===== src/rtl/ram_line_reader_if.sv =====
// Bundle of the line reader's command, RAM read port and output stream signals.
// Ports: start/base_addr/line_len command in, busy/done status out, raddr/re/rdata RAM port,
//        m_tdata/m_tvalid/m_tready/m_tlast stream. master = the reader, slave = its surroundings.
interface ram_line_reader_if #(
   parameter int DATA_WIDTH = 14,
   parameter int DATA_DEPTH = 256,
   parameter int AW         = $clog2(DATA_DEPTH),
   parameter int LW         = $clog2(DATA_DEPTH + 1)
);
   logic                  start;
   logic [AW-1:0]         base_addr;
   logic [LW-1:0]         line_len;
   logic                  busy;
   logic                  done;
   logic [AW-1:0]         raddr;
   logic                  re;
   logic [DATA_WIDTH-1:0] rdata;
   logic [DATA_WIDTH-1:0] m_tdata;
   logic                  m_tvalid;
   logic                  m_tready;
   logic                  m_tlast;

   modport master (
      input  start, base_addr, line_len, rdata, m_tready,
      output busy, done, raddr, re, m_tdata, m_tvalid, m_tlast
   );

   modport slave (
      output start, base_addr, line_len, rdata, m_tready,
      input  busy, done, raddr, re, m_tdata, m_tvalid, m_tlast
   );
endinterface


===== src/rtl/ram_line_reader.sv =====
// Reads a line of LEN words from the line RAM starting at BASE (wrapping at DATA_DEPTH) and streams it out.
// Ports: clk, rst (async, active high), bus (ram_line_reader_if.master): command, RAM read port, stream.
// First word valid 2 cycles after accept, then 1 word/clk; m_tready low stalls via a 2-entry output FIFO.
module ram_line_reader #(
   parameter int DATA_WIDTH = 14,
   parameter int DATA_DEPTH = 256
) (
   input logic               clk,
   input logic               rst,
   ram_line_reader_if.master bus
);
   localparam int AW = $clog2(DATA_DEPTH);
   localparam int LW = $clog2(DATA_DEPTH + 1);

   typedef enum logic [1:0] {IDLE, READ, DRAIN, DONE} state_t;

   state_t                state, state_nxt;
   logic [AW-1:0]         addr;
   logic [LW-1:0]         rd_left;
   logic                  inflight;
   logic                  inflight_last;
   logic [DATA_WIDTH-1:0] fifo_dat [2];
   logic                  fifo_last [2];
   logic                  wr_ptr;
   logic                  rd_ptr;
   logic [1:0]            count;
   logic [LW-1:0]         len_eff;
   logic                  accept;
   logic                  push;
   logic                  pop;
   logic                  head_last;
   logic                  re;
   logic                  busy;
   logic                  done;

   assign len_eff   = (bus.line_len > LW'(DATA_DEPTH)) ? LW'(DATA_DEPTH) : bus.line_len;
   assign accept    = (state == IDLE) && bus.start;
   assign push      = inflight;
   assign pop       = (count != 2'd0) && bus.m_tready;
   assign head_last = fifo_last[rd_ptr];

   // Next state and FSM outputs. A read is issued only if the word it returns
   // has a guaranteed FIFO slot; a pop in the same cycle frees one, which is
   // what keeps a steady 1 word/clk with only two entries.
   always_comb begin
      state_nxt = state;
      re        = 1'b0;
      busy      = (state != IDLE);
      done      = (state == DONE);
      case (state)
         IDLE: begin
            if (bus.start)
               state_nxt = (len_eff == '0) ? DONE : READ;
         end
         READ: begin
            re = (({1'b0, count} + {2'b00, inflight} - {2'b00, pop}) < 3'd2);
            if (re && (rd_left == LW'(1)))
               state_nxt = DRAIN;
         end
         DRAIN: begin
            if (pop && head_last)
               state_nxt = DONE;
         end
         DONE: begin
            state_nxt = IDLE;
         end
         default: begin
            state_nxt = IDLE;
         end
      endcase
   end

   always_ff @(posedge clk or posedge rst) begin
      if (rst)
         state <= IDLE;
      else
         state <= state_nxt;
   end

   always_ff @(posedge clk or posedge rst) begin
      if (rst) begin
         addr          <= '0;
         rd_left       <= '0;
         inflight      <= 1'b0;
         inflight_last <= 1'b0;
         wr_ptr        <= 1'b0;
         rd_ptr        <= 1'b0;
         count         <= 2'd0;
         for (int i = 0; i < 2; i++) begin
            fifo_dat[i]  <= '0;
            fifo_last[i] <= 1'b0;
         end
      end else begin
         if (accept) begin
            addr    <= bus.base_addr;
            rd_left <= len_eff;
         end else if (re) begin
            // Explicit wrap so non-power-of-two depths work.
            addr    <= (addr == AW'(DATA_DEPTH - 1)) ? '0 : addr + 1'b1;
            rd_left <= rd_left - 1'b1;
         end
         // The RAM returns data one cycle after re; the last flag rides along.
         inflight      <= re;
         inflight_last <= re && (rd_left == LW'(1));
         if (push) begin
            fifo_dat[wr_ptr]  <= bus.rdata;
            fifo_last[wr_ptr] <= inflight_last;
            wr_ptr            <= ~wr_ptr;
         end
         if (pop)
            rd_ptr <= ~rd_ptr;
         count <= count + {1'b0, push} - {1'b0, pop};
      end
   end

   assign bus.raddr    = addr;
   assign bus.re       = re;
   assign bus.busy     = busy;
   assign bus.done     = done;
   assign bus.m_tvalid = (count != 2'd0);
   assign bus.m_tdata  = fifo_dat[rd_ptr];
   assign bus.m_tlast  = (count != 2'd0) && fifo_last[rd_ptr];
endmodule


===== src/flat_wrapper.sv =====
// flat-port wrapper written by rule: the top's interface ports become plain ports
module ram_line_reader_flat 
#(
   parameter int DATA_WIDTH = 14,
   parameter int DATA_DEPTH = 256
)
  (clk, rst, bus_start, bus_base_addr, bus_line_len, bus_rdata, bus_m_tready, bus_busy, bus_done, bus_raddr, bus_re, bus_m_tdata, bus_m_tvalid, bus_m_tlast);
  ram_line_reader_if #(.DATA_WIDTH(DATA_WIDTH), .DATA_DEPTH(DATA_DEPTH)) bus_i ();
  input logic clk;
  input logic rst;
  input wire logic [$bits(bus_i.start)-1:0] bus_start;
  input wire logic [$bits(bus_i.base_addr)-1:0] bus_base_addr;
  input wire logic [$bits(bus_i.line_len)-1:0] bus_line_len;
  input wire logic [$bits(bus_i.rdata)-1:0] bus_rdata;
  input wire logic [$bits(bus_i.m_tready)-1:0] bus_m_tready;
  output wire logic [$bits(bus_i.busy)-1:0] bus_busy;
  output wire logic [$bits(bus_i.done)-1:0] bus_done;
  output wire logic [$bits(bus_i.raddr)-1:0] bus_raddr;
  output wire logic [$bits(bus_i.re)-1:0] bus_re;
  output wire logic [$bits(bus_i.m_tdata)-1:0] bus_m_tdata;
  output wire logic [$bits(bus_i.m_tvalid)-1:0] bus_m_tvalid;
  output wire logic [$bits(bus_i.m_tlast)-1:0] bus_m_tlast;
  assign bus_i.start = bus_start;
  assign bus_i.base_addr = bus_base_addr;
  assign bus_i.line_len = bus_line_len;
  assign bus_i.rdata = bus_rdata;
  assign bus_i.m_tready = bus_m_tready;
  assign bus_busy = bus_i.busy;
  assign bus_done = bus_i.done;
  assign bus_raddr = bus_i.raddr;
  assign bus_re = bus_i.re;
  assign bus_m_tdata = bus_i.m_tdata;
  assign bus_m_tvalid = bus_i.m_tvalid;
  assign bus_m_tlast = bus_i.m_tlast;
  ram_line_reader #(.DATA_WIDTH(DATA_WIDTH), .DATA_DEPTH(DATA_DEPTH)) u_core (.clk(clk), .rst(rst), .bus(bus_i));
endmodule

===== config.mk =====
export PLATFORM = ihp-sg13g2
export DESIGN_NAME = ram_line_reader_flat
export DESIGN_NICKNAME = d
export VERILOG_FILES = /design/src/rtl/ram_line_reader_if.sv /design/src/rtl/ram_line_reader.sv /design/src/flat_wrapper.sv
export SDC_FILE = /design/constraint.sdc
export NUM_CORES = 1
export LEC_CHECK = 0
export BUFFER_PORTS_ARGS = -buffer_cell sg13g2_buf_4
export CAP_MARGIN = 10
export CELL_PAD_IN_SITES_DETAIL_PLACEMENT = 1
export CELL_PAD_IN_SITES_GLOBAL_PLACEMENT = 2
export CORE_MARGIN = 17
export CORE_UTILIZATION = 38
export DETAILED_ROUTE_END_ITERATION = 7
export PLACE_DENSITY = 0.79
export SYNTH_ARGS = -nofsm -noshare
export SYNTH_HDL_FRONTEND = slang
export SYNTH_SLANG_ARGS = --single-unit

===== constraint.sdc =====
create_clock -name clk -period 1.8 [get_ports clk]
set_input_delay 0.45 -clock clk [delete_from_list [all_inputs] [get_ports clk]]
set_output_delay 0.45 -clock clk [all_outputs]
set_load 0.01 [all_outputs]

==> results.sh, run 1 <==
export IMPL_fin_area_um2=5980
export IMPL_numCtsBuffers=9
export IMPL_fanout_violations=0
export IMPL_fin_worst_skew_ns=0.00557
export IMPL_insertion_delay_ns=0.24
export IMPL_max_freq_ghz=0.672
export IMPL_cpMaxStageDelayCell="dfrbpq_1"
export IMPL_die_h_um=148
export IMPL_gp_congestion=0.532
export IMPL_grt_overflow_total=0
export IMPL_dp_hpwl_um=7060
export IMPL_hold_viol=0
export IMPL_cap_viol_max_count=0
export IMPL_path_max_fanout=8
export IMPL_grt_pass1_vias=2215
export IMPL_path_cells="buf_1, mux2_1, buf_4"
export IMPL_metal3_length_um=4230
export IMPL_slowest_delay_ns=0.30
export IMPL_yosys_cell_types_count=29
export IMPL_synth_seq_cells=55
export IMPL_finalPower_uw=4890
export IMPL_ant_nets=0
export IMPL_peakVddDrop_v=0.00665
export IMPL_syn_avg_cell_area_um2=21.1
export IMPL_routed_via_count=1886
export IMPL_drt_total_wl_um=8780
export IMPL_cp_start_kind="flop"
export IMPL_die_area_um2=21900
export IMPL_multi_input_area_um2=2040
export IMPL_required_ns=1.35
export IMPL_cts_setup_buffers=0
export IMPL_nets=353
export IMPL_antenna_found_initial=0
export IMPL_wl_metal4_um=6
export IMPL_hold_slack_ns=0.289
export IMPL_synthesis_nets=270
export IMPL_n_fill_cell=802
export IMPL_pwr_density_cell_nw_per_um2=818
export IMPL_track_usage_pct=5.80
export IMPL_cp_buffers_inverters=2
export IMPL_wl_per_cell_um=27.7
export IMPL_period_share_pct=82.7
export IMPL_synth_area_leaders="dfrbpq_1 (54%), mux2_1 (16%), xnor2_1 (5.0%)"
export IMPL_cp_end_kind="primary output"
export IMPL_reg2reg_slack_ns=0.48
export IMPL_clock_root_buffer="buf_4"
export IMPL_die_w_um=148
export IMPL_power_leakage_uw=0.419
export IMPL_dr_pass1_iters=3
export IMPL_start_util_pct=39.7
export IMPL_grt_max_degree=9
export IMPL_postPlaceCellArea_um2=5850
export IMPL_seq_area_um2=2690
export IMPL_syn_inst=235
export IMPL_htreeDepth=3
export IMPL_cts_buffer_depth=2
export IMPL_drv_slew=0
export IMPL_cts_tree="built"
export IMPL_synth_warnings=1
export IMPL_synth_flop_cell="dfrbpq_1"
export IMPL_tightest_slew_ns=0.321
export IMPL_clkTransAtPathRegs_ns=0.05
export IMPL_dp_cells=307
export IMPL_yosysSeqAreaShare_pct=54.4
export IMPL_rsz0062_at_grt="false"
export IMPL_grt_pass1_wl_um=14400
export IMPL_netlist_area_leader_share_pct=54.4
export IMPL_portBuffers=61
export IMPL_yosysTopAreaCell="dfrbpq_1"
export IMPL_instances_no_fill=317
export IMPL_drive_gt1_share_pct=27.1
export IMPL_clock_sinks=55
export IMPL_metal2_length_um=4540
export IMPL_n_tap_cell=0
export IMPL_num_io_pins=62
export IMPL_route_detailed_drc=0
export IMPL_layout_commonest_cell="buf_4"
export IMPL_path_delay_family="flip-flops"
export IMPL_syn_to_final_growth_pct=20.9
export IMPL_cp_arrival_ns=1.04
export IMPL_drtIter0Drc=62
export IMPL_antennaDiodeCount=0
export IMPL_max_slew_margin_pct=87.2
export IMPL_hold_buffers=0
export IMPL_vias_per_cell=5.95
export IMPL_min_path_type="reg2reg"
export IMPL_mostFrequentLayoutCells="buf_4 (70), dfrbpq_1 (55), mux2_1 (45), buf_1 (20), xnor2_1 (17)"
export IMPL_crit_type="reg2out"
export IMPL_core_um2=12500
export IMPL_rows=29
export IMPL_cts_resized=0
export IMPL_min_period_ns=1.49
export IMPL_setup_tns_ns=0
export IMPL_setup_violations=0
export IMPL_status="completed"
export IMPL_netlist_area_um2=4950
==> metrics by stage <==
step | util (%) | worst slack (ns)
6_report | 48.0 | 0.311
3_5_place_dp | 46.9 | 0.336
3_3_place_gp | 46.9 | 0.375
5_1_grt | 48.0 | 0.191
2_1_floorplan | - | 0.179
4_1_cts | 48.0 | 0.262
==> sequential cells by signal, indices dropped and copies added, names as in the netlist <==
register and cells:
u_core.rd_ptr 1, u_core.wr_ptr 1, u_core.bus.raddr 8, u_core.inflight 1, u_core.inflight_last 1, u_core.fifo_last 2, u_core.count 2, u_core.rd_left 9
u_core.state 2, u_core.fifo_dat 28
==> synth_stat cells (2+ instances only) <==
master	n
nand2b_1	2
a21oi_1	8
nor2b_1	2
nand4_1	3
or2_1	2
a22oi_1	2
inv_1	11
o21ai_1	14
nor2_1	11
mux2_1	45
nor3_1	6
nor4_1	2
buf_2	5
buf_1	3
nor3_2	6
nand2_1	13
xor2_1	3
nor4_2	5
nand3_1	9
dfrbpq_1	55
nor2_2	2
xnor2_1	17
and2_1	3
==> worst register-to-register path: cells and delay by family (launching register included) <==
kind,cells,stage delay (ns)
DFF,1,0.27
buffers and inverters,3,0.49
xor gates and xnor gates,1,0.11
and+or+nand+nor,1,0.05
AOI/OAI and AO/OA,3,0.29
==> logic make-up (layout without fill, tap and decap cells) <==
| family | after synthesis | in the layout | synth area share, % |
|---|---|---|---|
| buffers and inverters | 22 | 104 | 4.25 |
| AND/OR/NAND/NOR | 69 | 69 | 14.5 |
| multiplexers | 45 | 45 | 16.5 |
| XOR/XNOR | 20 | 20 | 5.87 |
| flip-flops | 55 | 55 | 54.4 |
| AO/OA/AOI/OAI | 24 | 24 | 4.47 |
==> layer usage <==
metal | global-route usage (%) | share of wire [%] | up-vias
Metal1 | - | - | 1024
Metal2 | 13.8 | 52 | 858
Metal3 | 9.86 | 48 | 4
Metal4 | 0 | 0.068 | 0
Metal5 | 0 | 0 | -
==> worst paths after layout <==
kind	end	cells after the start	start
min reg2reg	u_core.wr_ptr	1	u_core.wr_ptr
max in group asynchronous	u_core.fifo_dat[6]	4	rst
max	bus_m_tdata[5]	3	u_core.rd_ptr
min in group asynchronous	u_core.fifo_dat[17]	3	rst
max reg2reg	u_core.bus.raddr[2]	8	u_core.inflight
min	u_core.wr_ptr	1	u_core.wr_ptr
==> layout make-up <==
type,count,share of cell area [%]
clock buffers,9,2.18
flip-flops and latches,55,45.0
repair buffers,83,17.5
clock inverters,1,0.0910
multi-input cells,158,34.2
inverters,11,1.00
==> power by group <==
part | internal (uW) | switching, uW
Clock | 186 | 250
Combinational | 1030 | 705
Sequential | 2440 | 278
Note: power is estimated with default switching activity, not from simulation.
==> inputs of run 2 (changes only) <==
- CORE_UTILIZATION: 38 -> 34
- PLACE_DENSITY: 0.79 -> 0.74
- clock period: 1.8 -> 1.25 ns (I/O delays scaled with it)
==> results.sh, run 2 (synthesis results as in run 1) <==
export IMPL_status="completed"
export IMPL_antennaDiodeCount=0
export IMPL_finalPower_uw=7300
export IMPL_insertion_delay_ns=0.24
export IMPL_rsz0062_at_grt="true"
export IMPL_die_w_um=155
export IMPL_route_detailed_drc=0
export IMPL_vias_per_cell=5.80
export IMPL_dr_pass1_iters=4
export IMPL_drtIter0Drc=69
export IMPL_p_clk_share_pct=8.8
export IMPL_peakVddDrop_v=0.00844
export IMPL_clock_sinks=55
export IMPL_hold_viol=0
export IMPL_drv_slew=0
export IMPL_crit_start="u_core.count[0]"
export IMPL_grt_overflow_total=0
export IMPL_use_metal3_pct=8.98
export IMPL_routed_via_count=1927
export IMPL_combPwrFrac_pct=37.7
export IMPL_fanout_violations=0
export IMPL_path_max_fanout=4
export IMPL_track_usage_pct=5.43
export IMPL_min_path_type="in2reg"
export IMPL_largest_reg_flops=28
export IMPL_cts_tree="built"
export IMPL_die_area_um2=23900
export IMPL_n_fill_cell=929
export IMPL_r2r_start="u_core.count[0]"
export IMPL_seq_area_um2=2700
export IMPL_mostFrequentLayoutCells="buf_4 (70), dfrbpq_1 (52), mux2_1 (45), buf_1 (26), xnor2_1 (17)"
export IMPL_start_util_pct=35.2
export IMPL_path_cells="o21ai_1, a22oi_1, buf_8, nor2_2, buf_8"
export IMPL_cpMaxStageDelayCell="dfrbpq_2"
export IMPL_cts_buffer_depth=2
export IMPL_power_leakage_uw=0.506
export IMPL_max_freq_ghz=0.823
export IMPL_path_common_cell="buf_8"
export IMPL_dp_cells=316
export IMPL_hold_buffers=0
export IMPL_cp_arrival_ns=0.90
export IMPL_core_um2=14100
export IMPL_rows=31
export IMPL_regMostFlops="u_core.fifo_dat"
export IMPL_crit_type="reg2out"
export IMPL_clkTransAtPathRegs_ns=0.05
export IMPL_metal4_usage_pct=0
export IMPL_switching_power_uw=1830
export IMPL_htreeDepth=3
export IMPL_required_ns=0.94
export IMPL_nets=368
export IMPL_drive_gt1_share_pct=30.1
export IMPL_layout_commonest_cell="buf_4"
export IMPL_slowest_delay_ns=0.20
export IMPL_hold_start="bus_base_addr[6]"
export IMPL_num_io_pins=62
export IMPL_hold_slack_ns=0.227
export IMPL_syn_to_final_growth_pct=25.7
export IMPL_cp_end_kind="primary output"
export IMPL_tightest_slew_ns=0.246
export IMPL_min_period_ns=1.22
export IMPL_dp_hpwl_um=7150
export IMPL_grt_max_degree=9
export IMPL_period_share_pct=97.2
export IMPL_p_int_uw=5480
export IMPL_setup_violations=0
export IMPL_reg2reg_slack_ns=0.07
export IMPL_ff2ff_path_depth=8
export IMPL_clock_root_buffer="buf_4"
export IMPL_grt_busiest_layer="Metal2"
export IMPL_cp_start_kind="flop"
export IMPL_antenna_found_initial=0
export IMPL_ant_nets=0
export IMPL_numCtsBuffers=9
export IMPL_instances_no_fill=332
export IMPL_portBuffers=61
export IMPL_grt_pass1_vias=2203
export IMPL_gp_congestion=0.515
export IMPL_cap_viol_max_count=0
export IMPL_pwr_density_cell_nw_per_um2=1170
export IMPL_multi_input_area_um2=2050
export IMPL_gr_usage_metal2_pct=13.2
export IMPL_fin_worst_skew_ns=0.00614
export IMPL_wl_per_cell_um=27.6
export IMPL_max_slew_margin_pct=90.2
export IMPL_crit_end="bus_re"
export IMPL_drt_total_wl_um=9160
export IMPL_n_tap_cell=0
export IMPL_die_h_um=155
export IMPL_pwr_share_seq_pct=53.5
export IMPL_power_switching_share_pct=25.0
export IMPL_rr_endpoint="u_core.bus.raddr[6]"
export IMPL_grt_pass1_wl_um=14600
run 2: what timing repair did:
| item | CTS | global route |
|---|---|---|
| setup buffers | 4 | 2 |
| hold endpoints to repair | 0 | 0 |
| endpoints found under the setup margin | 14 | 22 |
| resized for setup | 4 | 8 |
| pin swaps | 1 | 2 |
run 2: critical path, delay by kind of cell (launching register included):
| kind | cells | cell delay [ns] |
|---|---|---|
| flip-flops | 1 | 0.20 |
| AO/OA/AOI/OAI | 2 | 0.20 |
| buffers and inverters | 2 | 0.19 |
| AND/OR/NAND/NOR | 1 | 0.08 |
run 2: how the worst min path moves through the flow:
stage / to / slack (ns) / cells after the start
floorplan: u_core.wr_ptr / 0.26 / 1
global placement: u_core.wr_ptr / 0.27 / 1
detailed placement: u_core.wr_ptr / 0.28 / 1
CTS: u_core.bus.raddr[6] / 0.21 / 3
global route: u_core.bus.raddr[6] / 0.20 / 3
finish: u_core.bus.raddr[6] / 0.23 / 3
run 2: cell type report:
| type | count | area share, % |
|---|---|---|
| Clock buffer | 9 | 2.10 |
| Clock inverter | 1 | 0.0875 |
| Inverter | 11 | 0.991 |
| Multi-Input combinational cell | 158 | 32.9 |
| Sequential cell | 55 | 43.4 |
| Timing Repair Buffer | 98 | 20.5 |
run 2: per-stage QoR:
stage          setup WS, ns  area, um^2  setup TNS, ns  util (%)
5_1_grt             -0.0634        6220         -0.223      44.3
2_1_floorplan         0.174        4950              0         -
3_3_place_gp          0.134        5970              0      42.4
4_1_cts             0.00133        6140              0      43.7
3_5_place_dp          0.119        5970              0      42.4
6_report             0.0349        6220              0      44.3
run 2: metal layers:
metal   vias up  wire [um]
Metal4        0         14
Metal1     1054          -
Metal2      871       4860
Metal5        -          0
Metal3        2       4290
run 2: power by group through the flow:
stage / clock network, uW / logic (uW) / registers [uW]
CTS: 664 / 2710 / 3900
global placement: 0 / 2620 / 3930
detailed placement: 0 / 2650 / 3940
floorplan: 0 / 1640 / 3840
global route: 723 / 3030 / 3990
finish: 643 / 2750 / 3910
==> inputs of run 3 (changes only) <==
- CORE_UTILIZATION: 34 -> 41
- GPL_TIMING_DRIVEN: not set -> 0
- PLACE_DENSITY: 0.74 -> 0.85
- clock period: 1.25 -> 1.46 ns (I/O delays scaled with it)
==> results.sh, run 3 (synthesis results as in run 1) <==
export IMPL_status="completed"
export IMPL_path_max_fanout=8
export IMPL_portBuffers=61
export IMPL_syn_to_final_growth_pct=25.1
export IMPL_ant_nets=0
export IMPL_cp_start_kind="flop"
export IMPL_htreeDepth=3
export IMPL_grt_overflow_total=0
export IMPL_dr_pass1_iters=4
export IMPL_wl_per_cell_um=28.2
export IMPL_cp_end_kind="primary output"
export IMPL_tightest_slew_ns=0.252
export IMPL_insertion_delay_ns=0.24
export IMPL_fin_worst_skew_ns=0.00459
export IMPL_setup_violations=0
export IMPL_drt_total_wl_um=9270
export IMPL_rr_endpoint="u_core.rd_left[4]"
export IMPL_cts_buffer_depth=2
export IMPL_ff2ff_path_depth=9
export IMPL_vias_per_cell=5.94
export IMPL_cpMaxStageDelayCell="dfrbpq_1"
export IMPL_gp_congestion=0.506
export IMPL_largest_reg_flops=28
export IMPL_core_um2=11600
export IMPL_layout_commonest_cell="buf_4"
export IMPL_postPlaceCellArea_um2=5970
export IMPL_cap_viol_max_count=0
export IMPL_max_freq_ghz=0.703
export IMPL_die_w_um=144
export IMPL_instances_no_fill=328
export IMPL_setup_tns_ns=0
export IMPL_clkTransAtPathRegs_ns=0.05
export IMPL_clock_root_buffer="buf_4"
export IMPL_power_leakage_uw=0.357
export IMPL_rows=28
export IMPL_crit_type="reg2out"
export IMPL_num_io_pins=62
export IMPL_drv_slew=0
export IMPL_rsz0062_at_grt="true"
export IMPL_drtIter0Drc=91
export IMPL_fanout_violations=0
export IMPL_cts_tree="built"
export IMPL_r2r_start="u_core.count[0]"
export IMPL_die_area_um2=20700
export IMPL_numCtsBuffers=9
export IMPL_start_util_pct=42.7
export IMPL_peakVddDrop_v=0.00817
export IMPL_mostFrequentLayoutCells="buf_4 (71), dfrbpq_1 (54), mux2_1 (45), buf_1 (22), xnor2_1 (17)"
export IMPL_clock_sinks=55
export IMPL_hold_start="bus_base_addr[2]"
export IMPL_slowest_delay_ns=0.19
export IMPL_grt_pass1_vias=2218
export IMPL_min_period_ns=1.42
export IMPL_hold_buffers=0
export IMPL_drive_gt1_share_pct=29.6
export IMPL_fin_area_um2=6190
export IMPL_grt_max_degree=9
export IMPL_track_usage_pct=6.42
export IMPL_hold_path_end="u_core.bus.raddr[2]"
export IMPL_die_h_um=144
export IMPL_n_tap_cell=0
export IMPL_antennaDiodeCount=0
export IMPL_path_common_cell="buf_8"
export IMPL_pwr_density_cell_nw_per_um2=1010
export IMPL_required_ns=1.10
export IMPL_routed_via_count=1949
export IMPL_grt_pass1_wl_um=14500
export IMPL_antenna_found_initial=0
export IMPL_dp_cells=314
export IMPL_max_slew_margin_pct=89.9
export IMPL_reg2reg_slack_ns=0.14
export IMPL_dp_hpwl_um=7330
export IMPL_hold_viol=0
export IMPL_nets=364
export IMPL_regMostFlops="u_core.fifo_dat"
export IMPL_min_path_type="in2reg"
export IMPL_period_share_pct=97.5
export IMPL_route_detailed_drc=0
export IMPL_cp_arrival_ns=1.06
export IMPL_worstHoldPathCells=3
export IMPL_path_cells="buf_8, o21ai_1, a22oi_1, buf_4, buf_16, nor2_2, buf_8"
export IMPL_crit_start="u_core.inflight"
run 3: cell count changes in the layout (fill, tap and decap cells not counted), moves of 2 or more:
| cell | delta |
|---|---|
| dfrbpq_2 | -2 |
| buf_1 | -4 |
| buf_2 | +2 |
| dfrbpq_1 | +2 |
| buf_16 | +2 |
| buf_8 | -5 |
run 3: critical path: cells and delay by family, from the launching register on:
family / cells / cell delay [ns]
and+or+nand+nor: 1 / 0.10
buffers and inverters: 4 / 0.36
AOI/OAI and AO/OA: 2 / 0.18
DFF: 1 / 0.19
run 3: repair_timing:
| item | in CTS | in global routing |
|---|---|---|
| setup buffers | 1 | 4 |
| endpoints found under the setup margin | 14 | 10 |
| gates resized for setup | 7 | 2 |
| pin swaps | 1 | 2 |
run 3: layer usage:
metal   GRT usage, %  wire, um  share of wire, %  vias up
Metal1             -         -                 -     1047
Metal2          16.2      5000                54      892
Metal3          10.2      4220                46        8
Metal4             0        23              0.25        2
Metal5             0        21              0.23        -
run 3: through the flow:
stage / power (uW) / hold WS, ns / setup WS (ns) / utilization (%)
2_1_floorplan: 4690 / 0.259 / 0.331 / -
3_3_place_gp: 5550 / 0.269 / 0.0803 / 50.4
3_5_place_dp: 5670 / 0.274 / -0.181 / 51.5
4_1_cts: 6240 / 0.265 / 0.0152 / 52.9
5_1_grt: 6590 / 0.248 / -0.0320 / 53.4
6_report: 6230 / 0.281 / 0.0372 / 53.4
run 3: layout make-up:
class,instances,area [um^2]
Fill cell,716,5390
Sequential cell,55,2700
Multi-Input combinational cell,158,2040
Timing Repair Buffer,84,1110
Buffer,10,145
Clock buffer,9,131
Inverter,11,61.7
Clock inverter,1,5.44
run 3: report_power, final:
group | switching, uW | internal (uW)
combinational | 943 | 1420
clock | 309 | 229
sequential | 320 | 3010
run 3: how the worst max path moves through the flow:
stage	slack (ns)	to	depth (start not counted)
floorplan	0.33	bus_m_tdata[10]	3
global placement	0.08	bus_m_tdata[12]	4
detailed placement	-0.18	u_core.rd_left[4]	9
CTS	0.02	bus_re	7
global route	-0.03	bus_re	7
finish	0.04	bus_re	7
